===== config.mk =====
export PLATFORM = asap7
export DESIGN_NAME = hc148_prio_irq
export DESIGN_NICKNAME = d
export VERILOG_FILES = /design/src/rtl/hc148_prio_irq.sv
export SDC_FILE = /design/constraint.sdc
export NUM_CORES = 1
export LEC_CHECK = 0
export CORE_ASPECT_RATIO = 1.2
export CORE_MARGIN = 2
export CORE_UTILIZATION = 50
export CORNER = BC
export DETAILED_ROUTE_END_ITERATION = 10
export DONT_BUFFER_PORTS = 1
export PLACE_DENSITY_LB_ADDON = 0.15
export SETUP_SLACK_MARGIN = 10.0
export SYNTH_ARGS = -nofsm -noshare
export SYNTH_HDL_FRONTEND = slang
export SYNTH_SLANG_ARGS = --single-unit

===== constraint.sdc =====
# times in ps, capacitances in fF
create_clock -name Clk -period 190 [get_ports Clk]
set_input_delay 38 -clock Clk [delete_from_list [all_inputs] [get_ports Clk]]
set_output_delay 38 -clock Clk [all_outputs]
set_load 10 [all_outputs]

===== src/rtl/hc148_prio_irq.sv =====
// Clocked, parametrised 74HC148-style priority encoder with edge-latched pending requests.
// Optional macro HC148_PRIO_IRQ_MASK_EN adds the IrqMask port to hide pending bits from the search.
module hc148_prio_irq #(
    parameter int WIDTH = 8,
    parameter bit LATCH = 1'b1
) (
    input  logic                       Clk,
    input  logic                       Rst,
    input  logic [WIDTH-1:0]           DataIn,
    input  logic                       EI,
    input  logic                       Ack,
`ifdef HC148_PRIO_IRQ_MASK_EN
    input  logic [WIDTH-1:0]           IrqMask,
`endif
    output logic [$clog2(WIDTH)-1:0]   Dataout,
    output logic                       GS,
    output logic                       EO
);
    localparam int OW = $clog2(WIDTH);

    logic [WIDTH-1:0] s1_q, s2_q, s3_q;
    logic [WIDTH-1:0] s1_d, s2_d, s3_d;
    logic [WIDTH-1:0] pend_q, pend_d;
    logic [WIDTH-1:0] clr, eff, mask;
    logic [OW-1:0]    dout_q, dout_d, idx;
    logic             gs_q, gs_d, eo_q, eo_d;
    logic             ack_ok;

`ifdef HC148_PRIO_IRQ_MASK_EN
    assign mask = IrqMask;
`else
    assign mask = '0;
`endif

    always_comb begin
        s1_d = ~DataIn;
        s2_d = s1_q;
        s3_d = s2_q;

        // Search runs on the registered pending set; later indices overwrite earlier ones.
        eff    = pend_q & ~mask;
        dout_d = '1;
        gs_d   = 1'b1;
        eo_d   = 1'b1;
        if (!EI) begin
            eo_d = 1'b0;
            for (int i = 0; i < WIDTH; i++) begin
                if (eff[i]) begin
                    dout_d = ~OW'(i);
                    gs_d   = 1'b0;
                    eo_d   = 1'b1;
                end
            end
        end

        // Ack only retires what the controller is actually being shown right now.
        idx    = ~dout_q;
        ack_ok = LATCH && Ack && !gs_q && !EI;
        clr    = '0;
        for (int i = 0; i < WIDTH; i++) begin
            if (idx == OW'(i) && !mask[i])
                clr[i] = ack_ok;
        end

        // A fresh edge OR-ed in after the clear keeps a bit alive if both hit together.
        if (LATCH)
            pend_d = (pend_q & ~clr) | (s2_q & ~s3_q);
        else
            pend_d = s2_q;
    end

    always_ff @(posedge Clk) begin
        if (Rst) begin
            s1_q   <= '0;
            s2_q   <= '0;
            s3_q   <= '0;
            pend_q <= '0;
            dout_q <= '1;
            gs_q   <= 1'b1;
            eo_q   <= 1'b1;
        end else begin
            s1_q   <= s1_d;
            s2_q   <= s2_d;
            s3_q   <= s3_d;
            pend_q <= pend_d;
            dout_q <= dout_d;
            gs_q   <= gs_d;
            eo_q   <= eo_d;
        end
    end

    assign Dataout = dout_q;
    assign GS      = gs_q;
    assign EO      = eo_q;
endmodule


After elaboration in Yosys (flattened, before gate mapping):

Index checks and enable logic that the tools add are counted.

* register bits after elaboration: 37
* latch bits: 0
* RAM bits: 0
* memory bits (read-only): 0
* logic and storage cells: 52
* memories kept: 0

* add/subtract/negate cells: 0
* multipliers: 0
* div/mod/pow operators: 0
* $lt $le $gt $ge: 0
* equal/unequal tests: 7
* shift operators: 0
* muxes and demuxes: 24
* bitwise operators: 7
* reductions and logical operators: 7

Operators with widths (number)
* $not 8->8: 3
* $mux 1: 18
* $mux 3: 6
* $and 8x8->8: 2
* $eq 3x3->1 const B: 4
* $reduce_or 9->1: 1
* $or 8x8->8: 1
* $eq 3x2->1 const B: 2
* $eq 3x1->1 const B: 1
* $logic_not 3->1: 1
* $not 3->3: 1
* $logic_and 1x1->1: 2
* $logic_not 1->1: 2
* $reduce_or 2->1: 1

Logic depth before layout (Yosys ltp):

Gate-level depths: netlist of the first run.

* depth in word-level cells: 8
* depth in mapped cells: 5

Worst setup path after synthesis of the first run:

No wires, ideal clock.

* kind: register -> register
* start: reg dout_q[1], in the netlist Dataout[1]
* end: reg pend_q[3]
* arrival: 134.8 ps
* required time: 180.9 ps
* slack: 46.1 ps
* cell stages (with the launch flop): 4
* period minus slack after synthesis: 143.9 ps
* cells stage by stage: DFFHQNx1 INVx1 OA21x2 AO221x2

* word-level cells in the longest chain between the ends: 6

Ends and longest elaborated chain
* from (decl): line 25 `logic [OW-1:0] dout_q, dout_d, idx;`
* from (signal assigned): line 86 `dout_q <= dout_d;`
* $not 3->3: line 57 `idx = ~dout_q;`
* $eq 3x2->1: line 61 `if (idx == OW'(i) && !mask[i])`
* $mux 1: line 61
* $not 8->8: line 67 `pend_d = (pend_q & ~clr) | (s2_q & ~s3_q);`
* $and 8x8->8: line 67
* $or 8x8->8: line 67
* to (signal assigned): line 85 `pend_q <= pend_d;`
* to (decl): line 23 `logic [WIDTH-1:0] pend_q, pend_d;`

No other way between the ends.
A chain may end at the register's enable or synchronous reset.

Worst setup path in the final report of the first run:

* start: reg dout_q[1], in the netlist Dataout[1]
* end: out Dataout[1]

RTL lines
* to (decl): line 15 `output logic [$clog2(WIDTH)-1:0] Dataout,`

No word-level cell between the ends.

==> results.cfg, run 1 <==
[synth]
ys_seq_area_share_pct = 56.4
yosys-top-cells-area = DFFHQNx1 (56%), NOR2x1 (11%), NOR2x2 (7.6%)
syn_inst = 116
synth_warnings = 1
syn_area_sq_um = 19.1
synth_seq_cells = 37
syn-num-nets = 128
synthFlopType = DFFHQNx1
synthTopCellsByCount = DFFHQNx1 (37), NOR2x1 (23), NOR2x2 (10)
synth.most_common_cell = DFFHQNx1
synth.avg_cell_area_sq_um = 0.165
synth_cell_types = 23
ys_async_sr_fraction_pct = 0
yosysTopAreaCellShare_pct = 56.4
synth_top_area_cell = DFFHQNx1

[drt]
wl_per_cell_um = 1.38
drc = 0
drtIter0Drc = 21
via_count = 1014
vias_per_cell = 5.31
first_pass_iters = 4
routed_wirelength_um = 264
antenna_left = 0

[die]
die_area_sq_um = 104
rows = 24
start_util_pct = 53.0
ios = 17
die_w_um = 9.64
die_h_um = 10.8
core_sq_um = 36.0

[worst_hold_path]
hold_start = Rst
min_path_cells = 2
min_path_type = in2reg
hold-path-endpoint = s1_q[0]

[setup_path]
crit_path_max_fanout = 5
crit_path_end_kind = primary output
cp_num_buf_inv = 2
cp_slowest_cell = DFFHQNx1
crit_arrival_ps = 126
worstPathRequired_ps = 152
crit_chain = INVx1, BUFx3
cp-start-kind = flip-flop
r2r_slack_ps = 54
rr_endpoint = GS
cp_top_family = buffers and inverters
path_class = reg2out
timing.rr.start = pend_q[4]
slowest_delay_ps = 42
worst-r2r-cell-count = 3

[cts]
clk_latency_ps = 39
clockBufferDepth = 2
clk_pin_slew_ps = 25
cts-buffers-inserted = 5
cts_max_level = 2
clock-root-buffer = BUFx2
cts_resized = 0
cts_tree = done
cts_sinks = 37

[timing]
rsz0062_at_grt = false
holdWs_ps = 6.85
hold_viol_final = 0
setup_tns_ps = 0
slew_headroom_pct = 72.4
fin_crit_ps = 164
fmax_ghz = 6.09
finClkSkew_ps = 3.36
setup_viol = 0
tightest_slew_ps = 88.3
slew_violations = 0
post-route-period-util_pct = 86.4

[cells_and_area]
synthToLayoutAreaGrowth_pct = 17.4
diodes = 0
finish.instance_area_sq_um = 22.4
finalNetCount = 154
drive_gt1_share_pct = 42.7

[placed_design]
dp_hpwl_um = 185
placed_area_sq_um = 20.1
portBuffers = 0
place_congestion = 0.484

[pwr]
powerDensity_nw_per_um2 = 29300
max-vdd-ir-drop_v = 0.0127
leakage_nw = 12.5

[grt]
grt_max_degree = 21
grt_pass1_wl_um = 427
groute.usage.overall_pct = 3.33
grt_pass1_vias = 987
grt_remaining_overflow = 0

[job]
maxCapViolations = 0

[outcome]
status = finished, final reports clean
-- power breakdown --
group          internal (W)  switching [W]
sequential         0.000328      0.0000271
combinational     0.0000575      0.0000530
clock             0.0000961      0.0000951
total              0.000482       0.000175
-- stage by stage --
step / setup WS (ps) / instances / util [%] / power, W
final: 25.8 / 191 / 62.3 / 0.000657
after floorplan: 46.1 / 116 / - / 0.000462
after global routing: 22.1 / 191 / 62.3 / 0.000673
after CTS: 12.3 / 190 / 62.0 / 0.000658
after detailed placement: 50.2 / 163 / 55.9 / 0.000462
after global placement: 51.7 / 163 / 55.9 / 0.000461
-- logic make-up after synthesis --
logic type | synth area share (%)
simple gates | 25.3
flops | 56.4
buf+inv | 5.49
compound gates | 12.7
-- layer usage --
layer	routed length (um)	vias up	GRT usage (%)
M2	91	519	5.76
M1	-	435	-
M7	0	-	0
M3	129	48	6.44
M6	0	0	0
M5	9	0	1.40
M4	33	12	2.77
-- layout make-up --
class	count	area [sq um]
multi-input cells	66	7.28
fillers	160	13.6
inverters	9	0.408
repair buffers	23	1.74
flip-flops and latches	37	10.8
well taps	48	1.40
clock buffers	8	0.831
-- state kept, by name, summed over array words and instances, names as in the netlist --
signal,count
pend_q,8
s1_q,8
s2_q,8
s3_q,8
Dataout,3
EO,1
GS,1
-- cell usage in the layout, fill, tap and decap left out --
master    synthesis  final
AND2x2            1      1
AND4x1            1      1
AND5x1            1      1
AO21x1            2      2
AO221x1           4      4
AO221x2           4      4
BUFx12            0      1
BUFx2             0     24
BUFx3             1      4
BUFx4f            0      2
DFFHQNx1         37     37
INVx1             8      8
INVx2             1      1
NAND2x1           2      2
NOR2x1           23     23
NOR2x2           10     10
OA211x2           1      1
OA21x2            9      9
OR2x2             1      1
OR2x4             1      1
OR2x6             1      1
OR3x1             2      2
OR3x4             1      1
OR4x1             2      2
-- what timing repair did --
action,4_1_cts,5_1_grt
setup endpoints to repair,0,1
hold buffers,19,0
endpoints found under the hold margin,25,0
setup buffers,0,1
-- worst max-delay path by stage --
stage,cells past startpoint,from,end,slack [ps]
2_1_floorplan,3,Dataout[1],pend_q[3],46
3_3_place_gp,3,pend_q[4],GS,52
3_5_place_dp,3,pend_q[4],GS,50
4_1_cts,2,Dataout[1],Dataout[1],12
5_1_grt,2,Dataout[1],Dataout[1],22
6_report,2,Dataout[1],Dataout[1],26
No activity file was read; power rests on OpenSTA's default activity.
==> inputs of run 2 (changes only) <==
ABC_AREA = 1   (was unset)
==> run 2 against run 1 <==
Against the previous run: total power fell by 14%; die area is 2.1% higher; flip-flop and latch count stayed put; setup slack worse by 9.9 ps; sequential power shrank 11%; design area is 1.7% higher; utilization fell by 0.15 points; register-to-register slack got worse by 2 ps; critical path depth is 1 lower; sequential share of layout area is 0.80 points lower; combinational power shrank 46%.
==> results.cfg, run 2 <==
[drt]
antenna_left = 0
wl_m3_um = 120
drtIter0Drc = 4
m2Wirelength_um = 96
drc = 0
first_pass_iters = 3
dr_wl_m4_um = 26
vias_per_cell = 4.90
routed_wirelength_um = 255
wl_per_cell_um = 1.28
via_count = 976

[timing]
slew_violations = 0
fin_ws_ps = 15.9
tightest_slew_ps = 67.2
slew_headroom_pct = 79.0
setup_viol = 0
rsz0062_at_grt = false
hold_viol_final = 0
fin_crit_ps = 174
setup_tns_ps = 0
fmax_ghz = 5.74
post-route-period-util_pct = 91.7
finClkSkew_ps = 3.78

[placed_design]
dp_hpwl_um = 184
portBuffers = 0
placed_area_sq_um = 20.7
place_congestion = 0.477
dp_slack_ps = 49.0
place_inst = 174

[setup_path]
cp_num_buf_inv = 1
crit_arrival_ps = 136
worstPathRequired_ps = 152
path_class = reg2out
crit_path_max_fanout = 5
crit_path_end_kind = primary output
cp_top_family = flip-flops
cp-start-kind = flip-flop
crit_chain = INVx3
r2r_slack_ps = 52
cp_slowest_cell = DFFHQNx1
slowest_delay_ps = 62

[cells_and_area]
finalNetCount = 162
final_cell_mix = DFFHQNx1 (37), NOR2x1 (24), BUFx2 (22)
finish.instance_area_sq_um = 22.8
fillers = 195
synthToLayoutAreaGrowth_pct = 15.3
layout_commonest_cell = DFFHQNx1
finalNonFillerCells = 199
diodes = 0
drive_gt1_share_pct = 26.5

[die]
rows = 24
die_area_sq_um = 106
start_util_pct = 53.8
ios = 17
die_w_um = 9.74
die_h_um = 10.9
core_sq_um = 36.7

[cts]
clockBufferDepth = 2
cts_tree = done
clk_latency_ps = 39
clk_pin_slew_ps = 27
cts_sinks = 37
cts-buffers-inserted = 5
cts_max_level = 2
clock-root-buffer = BUFx2

[grt]
groute.usage.overall_pct = 3.23
grt_max_degree = 17
grt_pass1_wl_um = 435
grt_remaining_overflow = 0
grt_pass1_vias = 997

[pwr]
leakage_nw = 12.6
powerDensity_nw_per_um2 = 24800
max-vdd-ir-drop_v = 0.00849

[synth]
synth.most_common_cell = DFFHQNx1
yosysTopAreaCellShare_pct = 54.5
synth_seq_cells = 37
ys_seq_area_share_pct = 54.5
synthTopCellsByCount = DFFHQNx1 (37), NOR2x1 (24), NAND2x1 (20)
syn_area_sq_um = 19.8
syn_inst = 130
synth_top_area_cell = DFFHQNx1
synth_warnings = 1
synth.avg_cell_area_sq_um = 0.152
yosys-top-cells-area = DFFHQNx1 (55%), NOR2x1 (11%), NAND2x1 (8.8%)
ys_async_sr_fraction_pct = 0
synthFlopType = DFFHQNx1
syn-num-nets = 142
synth_cell_types = 18

[job]
maxCapViolations = 0

[worst_hold_path]
min_path_type = in2reg

[outcome]
status = finished, final reports clean
[run 2: cell type report]
type / instances / area [sq um] / share of cell area [%]
flip-flops and latches: 37 / 10.8 / 47.3
multi-input cells: 78 / 7.99 / 35.0
well taps: 48 / 1.40 / 6.13
repair buffers: 17 / 1.24 / 5.43
clock buffers: 7 / 0.714 / 3.13
inverters: 11 / 0.583 / 2.56
clock inverters: 1 / 0.102 / 0.447
[run 2: path summary, 6_finish.rpt]
| kind | startpoint | cells after the start | end |
|---|---|---|---|
| worst min-delay path | EI | 2 | GS |
| worst min register to register | s1_q[2] | 1 | s2_q[2] |
| worst max-delay path | Dataout[2] | 1 | Dataout[2] |
| worst max register to register | Dataout[1] | 4 | pend_q[5] |
[run 2: per-stage QoR]
| step | total power, W | util [%] | hold slack [ps] |
|---|---|---|---|
| floorplan | 0.000379 | - | 32.7 |
| global placement | 0.000375 | 56.5 | 32.6 |
| detailed placement | 0.000376 | 56.5 | 32.9 |
| CTS | 0.000568 | 62.1 | 1.21 |
| global route | 0.000580 | 62.1 | 0.391 |
| finish | 0.000566 | 62.1 | 1.96 |
[run 2: cell families (layout without fill, tap and decap cells)]
logic type / after synthesis / after routing / share of synthesized area [%]
flip-flops: 37 / 37 / 54.5
AND/OR/NAND/NOR: 65 / 65 / 32.9
AO/OA/AOI/OAI: 13 / 13 / 7.52
buffers and inverters: 15 / 36 / 5.08
[run 2: routing by layer]
metal	GRT usage [%]	part of all wire [%]	up-vias
M7	0	0	-
M6	0	0	0
M5	1.50	4.3	0
M4	2.34	10	14
M3	6.13	47	36
M2	5.88	38	489
M1	-	-	437
[run 2: where the power goes]
group          internal, W  switching (W)
Combinational    0.0000218      0.0000371
Clock            0.0000882       0.000102
Sequential        0.000306      0.0000103
Total             0.000416       0.000150
[run 2: timing repair]
item                       4_1_cts  5_1_grt
resized for setup                0        1
hold endpoints to repair        24        0
setup endpoints to repair        0        1
hold buffers                    17        0
setup buffers                    0        0
==> inputs of run 3 (changes only) <==
CORE_UTILIZATION = 45   (was 50)
PLACE_DENSITY = 0.63   (was unset)
PLACE_DENSITY_LB_ADDON = unset   (was 0.15)
==> run 3 against run 2 <==
Against the previous run: cell count is 2.0% higher; fmax grew 2.5%; clock-buffer cell count did not move; die area up 6.7%; sequential share of layout area grew 0.15 points; sequential power about the same; global-route usage hardly changed; hold slack improved by 1.3 ps; combinational power about the same; non-clock buffer count did not move; flip-flop and latch count did not move; largest power group unchanged.
==> results.cfg, run 3 (synthesized netlist as in run 2, its figures left out) <==
[outcome]
status = finished, final reports clean

[setup_path]
timing.rr.start = Dataout[0]
crit_path_end_kind = primary output
slowest_delay_ps = 61
path_class = reg2out
rr_endpoint = pend_q[6]
r2r_slack_ps = 51
cp-start-kind = flip-flop
crit_arrival_ps = 132
cp_top_family = flip-flops
worst-r2r-cell-count = 4
cp_num_buf_inv = 1
cp_slowest_cell = DFFHQNx1
crit_chain = INVx3
crit_path_max_fanout = 5
worstPathRequired_ps = 152

[grt]
grt_max_degree = 17
grt_pass1_wl_um = 445
grt_remaining_overflow = 0
grt_pass1_vias = 1013
groute.usage.overall_pct = 3.19

[cts]
cts-buffers-inserted = 5
clk_pin_slew_ps = 24
cts_max_level = 2
cts_sinks = 37
clk_latency_ps = 38
cts_tree = done
clockBufferDepth = 2
clock-root-buffer = BUFx2
postCtsSetupBuffers = 0

[cells_and_area]
drive_gt1_share_pct = 26.5
finalNetCount = 162
final_cell_mix = DFFHQNx1 (37), NOR2x1 (24), BUFx2 (23)
finalNonFillerCells = 203
layout_commonest_cell = DFFHQNx1
diodes = 0
synthToLayoutAreaGrowth_pct = 15.0

[placed_design]
dp_slack_ps = 49.3
place_inst = 178
portBuffers = 0
place_congestion = 0.506
dp_hpwl_um = 190

[pwr]
max-vdd-ir-drop_v = 0.00420
powerDensity_nw_per_um2 = 23300
leakage_nw = 12.4
total_power_w = 0.000530

[drt]
drc = 0
routed_wirelength_um = 265
vias_per_cell = 4.85
wl_per_cell_um = 1.31
first_pass_iters = 2
drtIter0Drc = 14
wl_m3_um = 122
dr_wl_m4_um = 29
via_count = 984
antenna_left = 0
m2Wirelength_um = 103

[timing]
hold_viol_final = 0
tightest_slew_ps = 66.0
slew_violations = 0
setup_viol = 0
fmax_ghz = 5.89
fin_crit_ps = 170
setup_tns_ps = 0
holdWs_ps = 3.25
fin_ws_ps = 20.2
rsz0062_at_grt = false
finClkSkew_ps = 2.85
post-route-period-util_pct = 89.4
slew_headroom_pct = 79.4

[die]
core_sq_um = 42.1
die_area_sq_um = 113
rows = 26
die_h_um = 11.3
die_w_um = 10.1
start_util_pct = 47.0
ios = 17

[worst_hold_path]
min_path_type = in2reg
min_path_cells = 2
hold-path-endpoint = GS
hold_start = Rst

[job]
maxCapViolations = 0
==> run 3: layout make-up <==
cell class	instances	area [sq um]
fillers	212	19.3
flip-flops and latches	37	10.8
multi-input cells	78	7.99
well taps	52	1.52
repair buffers	17	1.24
inverters	11	0.583
clock buffers	7	0.554
clock inverters	1	0.0729
==> run 3: worst max path at each step <==
stage,start,to,cells past startpoint
3_5_place_dp,Dataout[2],pend_q[4],3
6_report,Dataout[2],Dataout[2],1
3_3_place_gp,Dataout[2],pend_q[6],3
5_1_grt,Dataout[2],Dataout[2],1
4_1_cts,Dataout[2],Dataout[2],1
2_1_floorplan,Dataout[1],pend_q[5],4
==> run 3: repair_timing <==
item | 4_1_cts | 5_1_grt
setup endpoints to repair | 0 | 1
hold buffers | 17 | 0
resized for setup | 0 | 1
endpoints found under the hold margin | 24 | 0
==> run 3: per-stage QoR <==
step	instance area (sq um)	utilization (%)
finish	22.7	54.1
global route	22.7	54.1
CTS	22.7	54.0
detailed placement	20.9	49.6
global placement	20.9	49.6
floorplan	19.8	-
==> run 3: per-layer routing <==
layer	global-route usage [%]	up-vias	share of wire [%]
M7	0	-	0
M6	0	0	0
M5	1.26	0	3.4
M4	2.57	10	11
M3	6.18	40	46
M2	5.72	497	39
M1	-	437	-
==> run 3: power breakdown <==
group	total, W	switching (W)	internal (W)
clock	0.000154	0.0000967	0.0000577
combinational	0.0000590	0.0000372	0.0000218
sequential	0.000316	0.0000102	0.000306
